## config.mk

```make
export PLATFORM = ihp-sg13g2
export DESIGN_NAME = instruction_queue
export DESIGN_NICKNAME = d
export VERILOG_FILES = /design/src/rtl/instruction_queue.sv
export SDC_FILE = /design/constraint.sdc
export NUM_CORES = 1
export LEC_CHECK = 0
export CORE_UTILIZATION = 45
export DETAILED_ROUTE_END_ITERATION = 10
export DONT_BUFFER_PORTS = 1
export PLACE_DENSITY = 0.7
export SETUP_SLACK_MARGIN = 0.3
export SLEW_MARGIN = 10
export SYNTH_ARGS = -nofsm -noshare
export SYNTH_HDL_FRONTEND = slang
export SYNTH_SLANG_ARGS = --single-unit
export TNS_END_PERCENT = 5
```

## constraint.sdc

```tcl
create_clock -name clk -period 1.1 [get_ports clk]
set_input_delay 0 -clock clk [delete_from_list [all_inputs] [get_ports clk]]
set_output_delay 0 -clock clk [all_outputs]
set_load 0.02 [all_outputs]
```

## src/rtl/instruction_queue.sv

```systemverilog
// instruction_queue: fetch-to-decode FIFO with opcode tap; define INSTRUCTION_QUEUE_BYPASS_EN for empty-queue bypass
// Ports: clk, rst (sync, active-high), flush; in_valid/ins_in/in_ready (fetch side); out_valid/out_ready/ins_out/opcode (decode side); count (entries held)
module instruction_queue #(
  parameter int INS_W = 10,
  parameter int DEPTH = 4,
  parameter int OPC_W = 4
) (
  input  logic                       clk,
  input  logic                       rst,
  input  logic                       flush,
  input  logic                       in_valid,
  input  logic [INS_W-1:0]           ins_in,
  output logic                       in_ready,
  output logic                       out_valid,
  input  logic                       out_ready,
  output logic [INS_W-1:0]           ins_out,
  output logic [OPC_W-1:0]           opcode,
  output logic [$clog2(DEPTH+1)-1:0] count
);
  localparam int AW = $clog2(DEPTH);
  localparam int CW = $clog2(DEPTH+1);
  logic [INS_W-1:0] mem_q [DEPTH];
  logic [INS_W-1:0] mem_d [DEPTH];
  logic [AW-1:0] wr_q, wr_d, rd_q, rd_d;
  logic [CW-1:0] count_q, count_d;
  logic empty, byp, push, pop, st_push, st_pop;
  logic [INS_W-1:0] byp_word;
  assign empty = count_q == '0;
`ifdef INSTRUCTION_QUEUE_BYPASS_EN
  assign byp      = empty & in_valid & ~flush;
  assign byp_word = ins_in;
`else
  assign byp      = 1'b0;
  assign byp_word = '0;
`endif
  assign in_ready  = (count_q < CW'(DEPTH)) & ~flush;
  assign out_valid = (~empty & ~flush) | byp;
  assign ins_out   = ~out_valid ? '0 : empty ? byp_word : mem_q[rd_q];
  assign opcode    = ins_out[INS_W-1 -: OPC_W];
  assign count     = count_q;
  assign push      = in_valid & in_ready;
  assign pop       = out_valid & out_ready;
  // A bypassed word taken in the same cycle never touches storage
  assign st_push   = push & ~(byp & out_ready);
  assign st_pop    = pop & ~byp;
  always_comb begin
    mem_d = mem_q;
    if (st_push) mem_d[wr_q] = ins_in;
    wr_d    = flush ? '0 : st_push ? wr_q + AW'(1) : wr_q;
    rd_d    = flush ? '0 : st_pop ? rd_q + AW'(1) : rd_q;
    count_d = flush ? '0 : count_q + CW'(st_push) - CW'(st_pop);
  end
  always_ff @(posedge clk) begin
    if (rst) begin
      wr_q    <= '0;
      rd_q    <= '0;
      count_q <= '0;
    end else begin
      wr_q    <= wr_d;
      rd_q    <= rd_d;
      count_q <= count_d;
    end
  end
  always_ff @(posedge clk) mem_q <= mem_d;
endmodule

```

# Yosys cells after proc, flatten, opt, wreduce, memory -nomap -nowiden
# Index checks and enable logic that the tools add are counted.
totals:
  inputBits: 15
  latch_bits: 0
  reg_bits: 47
  wordCells: 34
  rom_bits: 0
  output_inout_bits: 19
  n_memories: 0
  ram_bits: 0
classes:
  bitwise: 8
  eq_ne: 0
  shift: 0
  n_mux: 8
  reduce_logical: 3
  order_cmp: 4
  div: 0
  n_addsub: 4
  multipliers: 0
op_table:
  columns: ["op", "count"]
  rows:
  - ["$mux 10", 5]
  - ["$bwmux 40", 1]
  - ["$bmux 10 s2", 1]
  - ["$demux 10 s2", 1]
  - ["$ge 3x3->1 const B", 2]
  - ["$not 2->3", 2]
  - ["$add 2x1->2 const B", 2]
  - ["$and 1x1->1", 4]
  - ["$add 3x1->3", 1]
  - ["$logic_not 3->1", 1]
  - ["$lt 3x1->1 const B", 1]
  - ["$lt 3x3->1 const B", 1]
  - ["$sub 3x1->3", 1]
  - ["$not 1->1", 2]
  - ["$reduce_or 2->1", 1]
  - ["$logic_and 1x1->1", 1]

# Longest topological paths before layout
# Gate-level depths: netlist of run 1.
logic_depth:
  ltp_word: 6
  ltp_mapped: 5
  ltp_nobuf: 4

# Worst setup path after synthesis of run 1
# No wires, ideal clock.
synth_path:
  path_type: "reg2reg"
  start: "reg count_q[2], in the netlist count[2]"
  end: "reg mem_q[10] in the netlist's numbering"
  n_path_buf: 1
  setup_time_ns: 0.122
  path_slack_ns: 0.130
  synth_period_minus_slack_ns: 0.970
  t_required_ns: 0.978
  path_stages_with_launch: 5
  arrival_time_ns: 0.848
  path_cell_list: "dfrbpq_1 nand2b_2 nor4_2 buf_4 mux2_1"
synth_via:
  elab_chain_cells: 3
synth_lines:
  columns: ["item", "line", "source"]
  rows:
  - ["start: declaration", "25", "logic [CW-1:0] count_q, count_d;"]
  - ["start signal: assignment", "61", "count_q <= count_d;"]
  - ["$lt 3x3->1", "36", "assign in_ready = (count_q < CW'(DEPTH)) & ~flush;"]
  - ["$and 1x1->1", "36", null]
  - ["$and 1x1->1", "41", "assign push = in_valid & in_ready;"]
  - ["end signal: assignment", "64", "always_ff @(posedge clk) mem_q <= mem_d;"]
  - ["end: declaration", "22", "logic [INS_W-1:0] mem_q [DEPTH];"]
# Every way passes these cells.
# A chain may end at the register's enable or synchronous reset.

# Worst setup path in the final report of run 1
layout_path:
  start: "reg wr_q[1]"
  end: "reg mem_q[14] in the netlist's numbering"
layout_via:
  elab_chain_cells: 6
  elab_cells_between_ends: 7
  classes_between: "order compare (2); mux (3); bitwise (1); reduce/logical (1)"
layout_lines:
  columns: ["item", "line", "source"]
  rows:
  - ["start: declaration", "24", "logic [AW-1:0] wr_q, wr_d, rd_q, rd_d;"]
  - ["start signal: assignment", "59", "wr_q <= wr_d;"]
  - ["$not 2->3 (implied by the code) *", "48", "if (st_push) mem_d[wr_q] = ins_in;"]
  - ["$ge 3x3->1 (implied by the code) or $lt 3x1->1 (tied branches)", "48", null]
  - ["$logic_and 1x1->1 (implied by the code)", "48", null]
  - ["$mux 10 (implied by the code)", "48", null]
  - ["$demux 10 s2 *", "48", null]
  - ["$bwmux 40 *", "48", null]
# Every way passes the cells marked *; elsewhere a longest branch is shown, timed or not.

==> results of run 1 <==
## cells in the final DEF, fill, tap and decap left out, types with 5 or more instances in the layout
cell type      netlist  routed
and2_2               0       6
buf_1                7      18
buf_4                3      13
dfrbpq_1            47      41
dfrbpq_2             0       6
dlygate4sd3_1        0      14
inv_1                6       7
mux2_1              40      40
mux4_1              10      10
nor2_1               6       5
tiehi                1      47
xnor2_1              5       5
## kinds of logic after synthesis
family,synth area share
buffers and inverters,0.0413
multiplexers,0.271
other,0.00178
AND/OR/NAND/NOR,0.0849
flip-flops,0.564
AO/OA/AOI/OAI,0.0195
XOR/XNOR,0.0178
## registers in the layout, summed over array words and instances, names as in the netlist
signal and count:
count 3, mem_q 40, rd_q 2, wr_q 2
## report_power, final
part | internal (W) | switching (W)
Sequential | 0.00260 | 0.0000819
Combinational | 0.000220 | 0.000120
Clock | 0.000365 | 0.000377
## layer usage
metal | part of all wire | up-vias | global-route usage
Metal1 | - | 743 | -
Metal3 | 0.43 | 10 | 0.0852
Metal4 | 0.0053 | 0 | 0
Metal2 | 0.57 | 595 | 0.150
Metal5 | 0 | - | 0
## metrics by stage
stage                     hold WS [ns]  cells  total power (W)  utilization
after floorplan                  0.129    210          0.00293            -
after global placement          0.0758    214          0.00297        0.517
after detailed placement        0.0689    214          0.00299        0.517
after CTS                       -0.115    245          0.00378        0.578
after global routing            0.0315    249          0.00390        0.583
final                           0.0459    249          0.00376        0.583
## cells in the mapped netlist
library cell,n
o21ai_1,4
dfrbpq_1,47
mux4_1,10
and2_1,10
nand2b_1,3
nor3_1,2
nand3_1,3
a221oi_1,1
or2_1,2
nor4_1,1
buf_1,7
mux2_1,40
buf_4,3
tiehi,1
nand2b_2,1
nor4_2,3
inv_1,6
nor2_1,6
buf_8,1
or4_1,1
xnor2_1,5
a22oi_1,1
a21oi_1,2
nor2b_1,1
buf_2,2
nand2_1,1
## cell type report
type	count	area [µm²]	share of cell area
Clock buffer	15	174	0.0348
Clock inverter	1	5.44	0.00109
Inverter	6	32.7	0.00653
Multi-Input combinational cell	97	1630	0.325
Sequential cell	47	2310	0.462
Tie cell	47	341	0.0682
Timing Repair Buffer	36	508	0.102
## worst min path at each step
| stage | start | endpoint | slack [ns] | cells past startpoint |
|---|---|---|---|---|
| global placement | flush | in_ready | 0.08 | 1 |
| finish | flush | mem_q[26]$_DFFE_PP_ | 0.05 | 3 |
| floorplan | ins_in[0] | mem_q[10]$_DFFE_PP_ | 0.13 | 1 |
| global route | flush | mem_q[26]$_DFFE_PP_ | 0.03 | 3 |
| detailed placement | flush | in_ready | 0.07 | 1 |
| CTS | ins_in[0] | mem_q[30]$_DFFE_PP_ | -0.12 | 1 |
## worst min-delay path: cells and delay by family
family	cells	cell delay, ns
simple gates	1	0.03
buf+inv	1	0.09
mux	1	0.09
## repair_timing
action	4_1_cts	5_1_grt
setup buffers	3	2
pin swaps	1	0
gates resized for setup	26	0
endpoints found under the hold margin	47	8
hold buffers	12	2
setup endpoints to repair	62	63
==> summary.txt, run 1 <==
Run status
  • Status: finished, final reports clean

Worst setup path
  • CP top delay family: buffers and inverters
  • Crit path depth: 4
  • Worst r2r path cells: 4
  • WS Path Type: flip-flop to flip-flop
  • Worst setup endpoint: mem_q[14]$_DFFE_PP_
  • Slowest-stage cell, CP: dfrbpq_1
  • Crit end category: flip-flop
  • R2r setup slk: 0.15 ns
  • CP peak stage delay: 0.23 ns
  • Worst-path fanout max: 4
  • Critical Path Start: wr_q[1]$_SDFFE_PP0P_
  • Buffer and inverter count on the worst path: 2
  • Arrival @ worst endpoint: 1.07 ns
  • CP startpoint kind: flip-flop
  • FF-to-FF Start: wr_q[1]$_SDFFE_PP0P_
  • Reg2Reg Capture Point: mem_q[14]$_DFFE_PP_
  • WP data required: 1.21 ns
  • CP Cell Sequence: inv_1 -> nor4_2 -> buf_1 -> mux2_1

Detailed routing
  • Vias post-DR: 1348
  • DR WL Metal3: 2.82 mm
  • 1st-iter DRT viols: 67
  • Routed Antenna Nets: 0
  • Vias/cell: 5.41
  • Metal4 Wirelength: 35 µm
  • DR WL/cell: 26.4 µm
  • Drc violations: 0
  • Routed length on Metal2: 3.73 mm
  • WL final: 6.58 mm
  • 1st-pass router iterations: 4

STA
  • Period utilisation layout: 0.867
  • Setup_tns: 0 ns
  • Relative slew slack: 0.919
  • Final min period: 0.953 ns
  • Max Clock Skew: 0.00683 ns
  • Final Hold Fails: 0
  • Max Slew Vio Count: 0
  • F_max: 1050 MHz
  • Final WS setup: 0.147 ns
  • Max-fanout violation count: 0
  • RSZ-0062 raised after global routing: true
  • Worst Tran Pin Value: 0.204 ns
  • Final setup viols: 0

Synth
  • Sequential-to-total area share from yosys stat: 0.564
  • Post-synth top area share: 0.564
  • Cells after Synth: 164
  • Number of library cell types mapped by synthesis: 26
  • Synth top area cells: dfrbpq_1 56%, mux2_1 18%, mux4_1 9.3%, and2_1 2.2%, xnor2_1 1.8%
  • Mean post-synth cell area: 24.9 µm²
  • Flops & latches, synth: 47
  • Yosys warning count: 1
  • Synth area leader: dfrbpq_1
  • Post-Syn Area: 0.00408 mm²

Floorplan
  • Ports: 34
  • Row count: 24
  • Core Area: 0.00858 mm²
  • Die H: 130 µm
  • Width of the die: 130 µm
  • Die Area: 0.0170 mm²
  • Initial Utilization: 0.476
  • TAP cells: 0

Clock tree
  • CTS Sinks: 47
  • CTS Buf Count: 9
  • Worst-Skew Late Latency: 0.23 ns
  • Clock root buffer: buf_4
  • Clock buffer depth: 2
  • H-tree lvl count: 3
  • CTS tree: built
  • Clock-pin slew on the worst setup and hold paths: 0.05 ns

Layout
  • Post-route cell area: 0.00500 mm²
  • Syn-to-layout area delta: 22.5%
  • Fin nets: 259
  • Diode count: 0
  • Share of cells above drive strength 1: 0.149
  • Fillers: 428

Global route
  • First-pass GRT wire length: 10.4 mm
  • Tot GR Track Use: 0.0567
  • Number of global-route vias before repair: 1498
  • Grt ovf: 0
  • Initial antenna violation count: 0
  • Pin count of the biggest net entering global routing: 9

Placement
  • Gpl congestion: 0.469
  • Place WS: 0.102 ns
  • Dpl hpwl: 4.92 mm
  • Placement Cell Area: 0.00444 mm²
  • Count of input and output buffers: 0

Job
  • Max cap viols: 0

Hold path
  • HP Class: input port to flip-flop

Power and ir drop
  • VDD IR max: 4650 µV
  • PD cells: 752 mW/mm²
  • Leak: 256 nW
(Power assumes the default switching activity.)
==> run 2, diff against run 1 <==
==> constraint.sdc (replaced) <==
create_clock -name clk -period 1.15 [get_ports clk]
set_input_delay 0 -clock clk [delete_from_list [all_inputs] [get_ports clk]]
set_output_delay 0 -clock clk [all_outputs]
set_load 0.02 [all_outputs]
==> summary.txt, run 2 (synthesis gave the netlist of run 1 again) <==
Power and ir drop
  • Switch share: 0.155 (+0.000643)
  • Clk pwr share: 0.197 (about the same)
  • PD cells: 724 mW/mm² (-3.7%)
  • Int Power: 0.00304 W (-4.4%)
  • Seq pwr share: 0.713 (about the same)
  • VDD IR max: 5070 µV (+9.0%)
  • Leak: 256 nW (about the same)
  • Comb pwr share: 0.090 (about the same)
  • Sw Pwr: 0.000557 W (-3.9%)

Clock tree
  • CTS Sinks: 47 (unchanged)
  • Clock root buffer: buf_4
  • Clock-pin slew on the worst setup and hold paths: 0.05 ns (about the same)
  • H-tree lvl count: 3 (unchanged)
  • CTS Buf Count: 9 (unchanged)
  • Clock buffer depth: 2 (unchanged)
  • Worst-Skew Late Latency: 0.23 ns (about the same)
  • CTS tree: built

STA
  • RSZ-0062 raised after global routing: true
  • Max Clock Skew: 0.00228 ns (-0.00456 ns)
  • Max-fanout violation count: 0 (unchanged)
  • Final setup viols: 0 (unchanged)
  • F_max: 987 MHz (-5.9%)
  • Final WS setup: 0.137 ns (-0.00966 ns)
  • Final Hold Fails: 0 (unchanged)
  • Setup_tns: 0 ns (unchanged)
  • Period utilisation layout: 0.881 (+0.0142)
  • Final min period: 1.01 ns (+0.0597 ns)
  • Max Slew Vio Count: 0 (unchanged)
  • Worst Tran Pin Value: 0.233 ns (+0.0294 ns)
  • Relative slew slack: 0.907 (-0.0117)

Layout
  • Diode count: 0 (unchanged)
  • Max reg flops: 40 (unchanged)
  • Util after Layout: 0.579 (-0.00402)
  • Fillers: 444 (+3.7%)
  • Fin nets: 258 (-0.39%)
  • Share of cells above drive strength 1: 0.161 (+0.0127)
  • Syn-to-layout area delta: 21.6%
  • Largest Register: mem_q
  • Commonest non-fill, non-tap cells in the layout: 47 x tiehi, 42 x dfrbpq_1, 40 x mux2_1
  • Final instance count without filler cells: 248 (-0.40%)
  • Commonest non-fill, non-tap cell in the layout: tiehi
  • Post-route cell area: 0.00497 mm² (-0.69%)

Job
  • Max cap viols: 0 (unchanged)

Worst setup path
  • Crit end category: flip-flop
  • FF-to-FF Start: count[2]$_SDFF_PP0_
  • Arrival @ worst endpoint: 1.13 ns (+0.06 ns)
  • Reg2Reg Capture Point: mem_q[13]$_DFFE_PP_
  • Worst-path fanout max: 6 (+2)
  • Worst r2r path cells: 5 (+1)
  • R2r setup slk: 0.14 ns (about the same)
  • CP startpoint kind: flip-flop
  • WS Path Type: flip-flop to flip-flop
  • WP data required: 1.26 ns (+0.05 ns)

Hold path
  • Hold_sp: out_ready
  • HP Class: input port to flip-flop
  • Hold path cells: 3 (unchanged)
  • WHS Endpoint: count[1]$_SDFF_PP0_

Run status
  • Status: finished, final reports clean

Detailed routing
  • 1st-pass router iterations: 4 (unchanged)
  • Drc violations: 0 (unchanged)
  • Vias/cell: 5.58 (+3.0%)
  • 1st-iter DRT viols: 126 (+88%)
  • DR WL/cell: 28.0 µm (+5.9%)
  • Vias post-DR: 1383 (+2.6%)
  • WL final: 6.94 mm (+5.4%)
  • Routed Antenna Nets: 0 (unchanged)

Floorplan
  • Die Area: 0.0170 mm² (unchanged)
  • Width of the die: 130 µm (unchanged)
  • TAP cells: 0 (unchanged)
  • Ports: 34 (unchanged)
  • Die H: 130 µm (unchanged)
  • Initial Utilization: 0.476 (unchanged)
  • Row count: 24 (unchanged)
  • Core Area: 0.00858 mm² (unchanged)

Global route
  • First-pass GRT wire length: 11.0 mm (+6.1%)
  • Initial antenna violation count: 0 (unchanged)
  • Tot GR Track Use: 0.0590 (+0.00224)
  • Pin count of the biggest net entering global routing: 9 (unchanged)
  • Number of global-route vias before repair: 1556 (+3.9%)
  • Grt ovf: 0 (unchanged)

Placement
  • Placement Cell Area: 0.00443 mm² (-0.12%)
  • Gpl congestion: 0.466 (-0.66%)
  • Dpl hpwl: 5.14 mm (+4.6%)
  • Place WS: 0.124 ns (+0.0220 ns)
  • Placed cell count: 214 (unchanged)
  • Count of input and output buffers: 0 (unchanged)
## run 2: cell count changes in the layout (fill, tap and decap cells not counted)
cell / previous run / this run
buf_2: 2 / 7
buf_1: 18 / 14
buf_4: 13 / 11
and2_1: 4 / 3
and2_2: 6 / 7
buf_16: 1 / 0
buf_8: 3 / 4
dfrbpq_1: 41 / 42
dfrbpq_2: 6 / 5
## run 2: per-layer routing
metal,up-vias,GRT usage,share of wire,routed length [µm]
Metal5,-,0,0,0
Metal4,0,0,0.013,91
Metal3,17,0.0829,0.41,2830
Metal2,619,0.163,0.58,4010
Metal1,747,-,-,-
## run 2: worst max-delay path by stage
stage,endpoint,cells past startpoint,slack (ns),startpoint
detailed placement,mem_q[26]$_DFFE_PP_,4,0.12,wr_q[0]$_SDFFE_PP0P_
global route,mem_q[17]$_DFFE_PP_,5,0.09,count[2]$_SDFF_PP0_
global placement,mem_q[21]$_DFFE_PP_,4,0.15,wr_q[0]$_SDFFE_PP0P_
finish,mem_q[13]$_DFFE_PP_,5,0.14,count[2]$_SDFF_PP0_
CTS,mem_q[18]$_DFFE_PP_,4,0.16,count[2]$_SDFF_PP0_
floorplan,mem_q[10]$_DFFE_PP_,4,0.23,count[2]$_SDFF_PP0_
## run 2: critical path, cell delays in order (launching register included)
cell and delay (ns):
dfrbpq_2 0.20, nand2b_2 0.15, nor4_2 0.18, buf_2 0.12
buf_8 0.09, mux2_1 0.16
## run 2: final cells by class
| type | instances | area (µm²) | area share |
|---|---|---|---|
| clock buffers | 15 | 174 | 0.0351 |
| tie cells | 47 | 341 | 0.0687 |
| multi-input cells | 97 | 1630 | 0.328 |
| inverters | 6 | 32.7 | 0.00657 |
| repair buffers | 35 | 474 | 0.0953 |
| clock inverters | 1 | 5.44 | 0.00110 |
| flip-flops and latches | 47 | 2310 | 0.465 |
## run 2: what timing repair did
action / 4_1_cts / 5_1_grt
hold endpoints to repair: 47 / 4
setup endpoints to repair: 59 / 63
pin swaps: 2 / 1
setup buffers: 2 / 2
hold buffers: 13 / 1
gates resized for setup: 28 / 0
## run 2: through the flow
stage,power (W),hold WS (ns)
final,0.00360,0.0211
after global routing,0.00373,0.0127
after CTS,0.00362,-0.104
after detailed placement,0.00287,0.0728
after global placement,0.00285,0.0757
after floorplan,0.00280,0.129
## run 2: power by group through the flow
stage | clock network [W] | registers [W] | logic (W)
final | 0.000709 | 0.00256 | 0.000324
after global placement | 0 | 0.00258 | 0.000263
after floorplan | 0 | 0.00256 | 0.000243
after CTS | 0.000736 | 0.00257 | 0.000321
after global routing | 0.000796 | 0.00258 | 0.000355
after detailed placement | 0 | 0.00260 | 0.000272
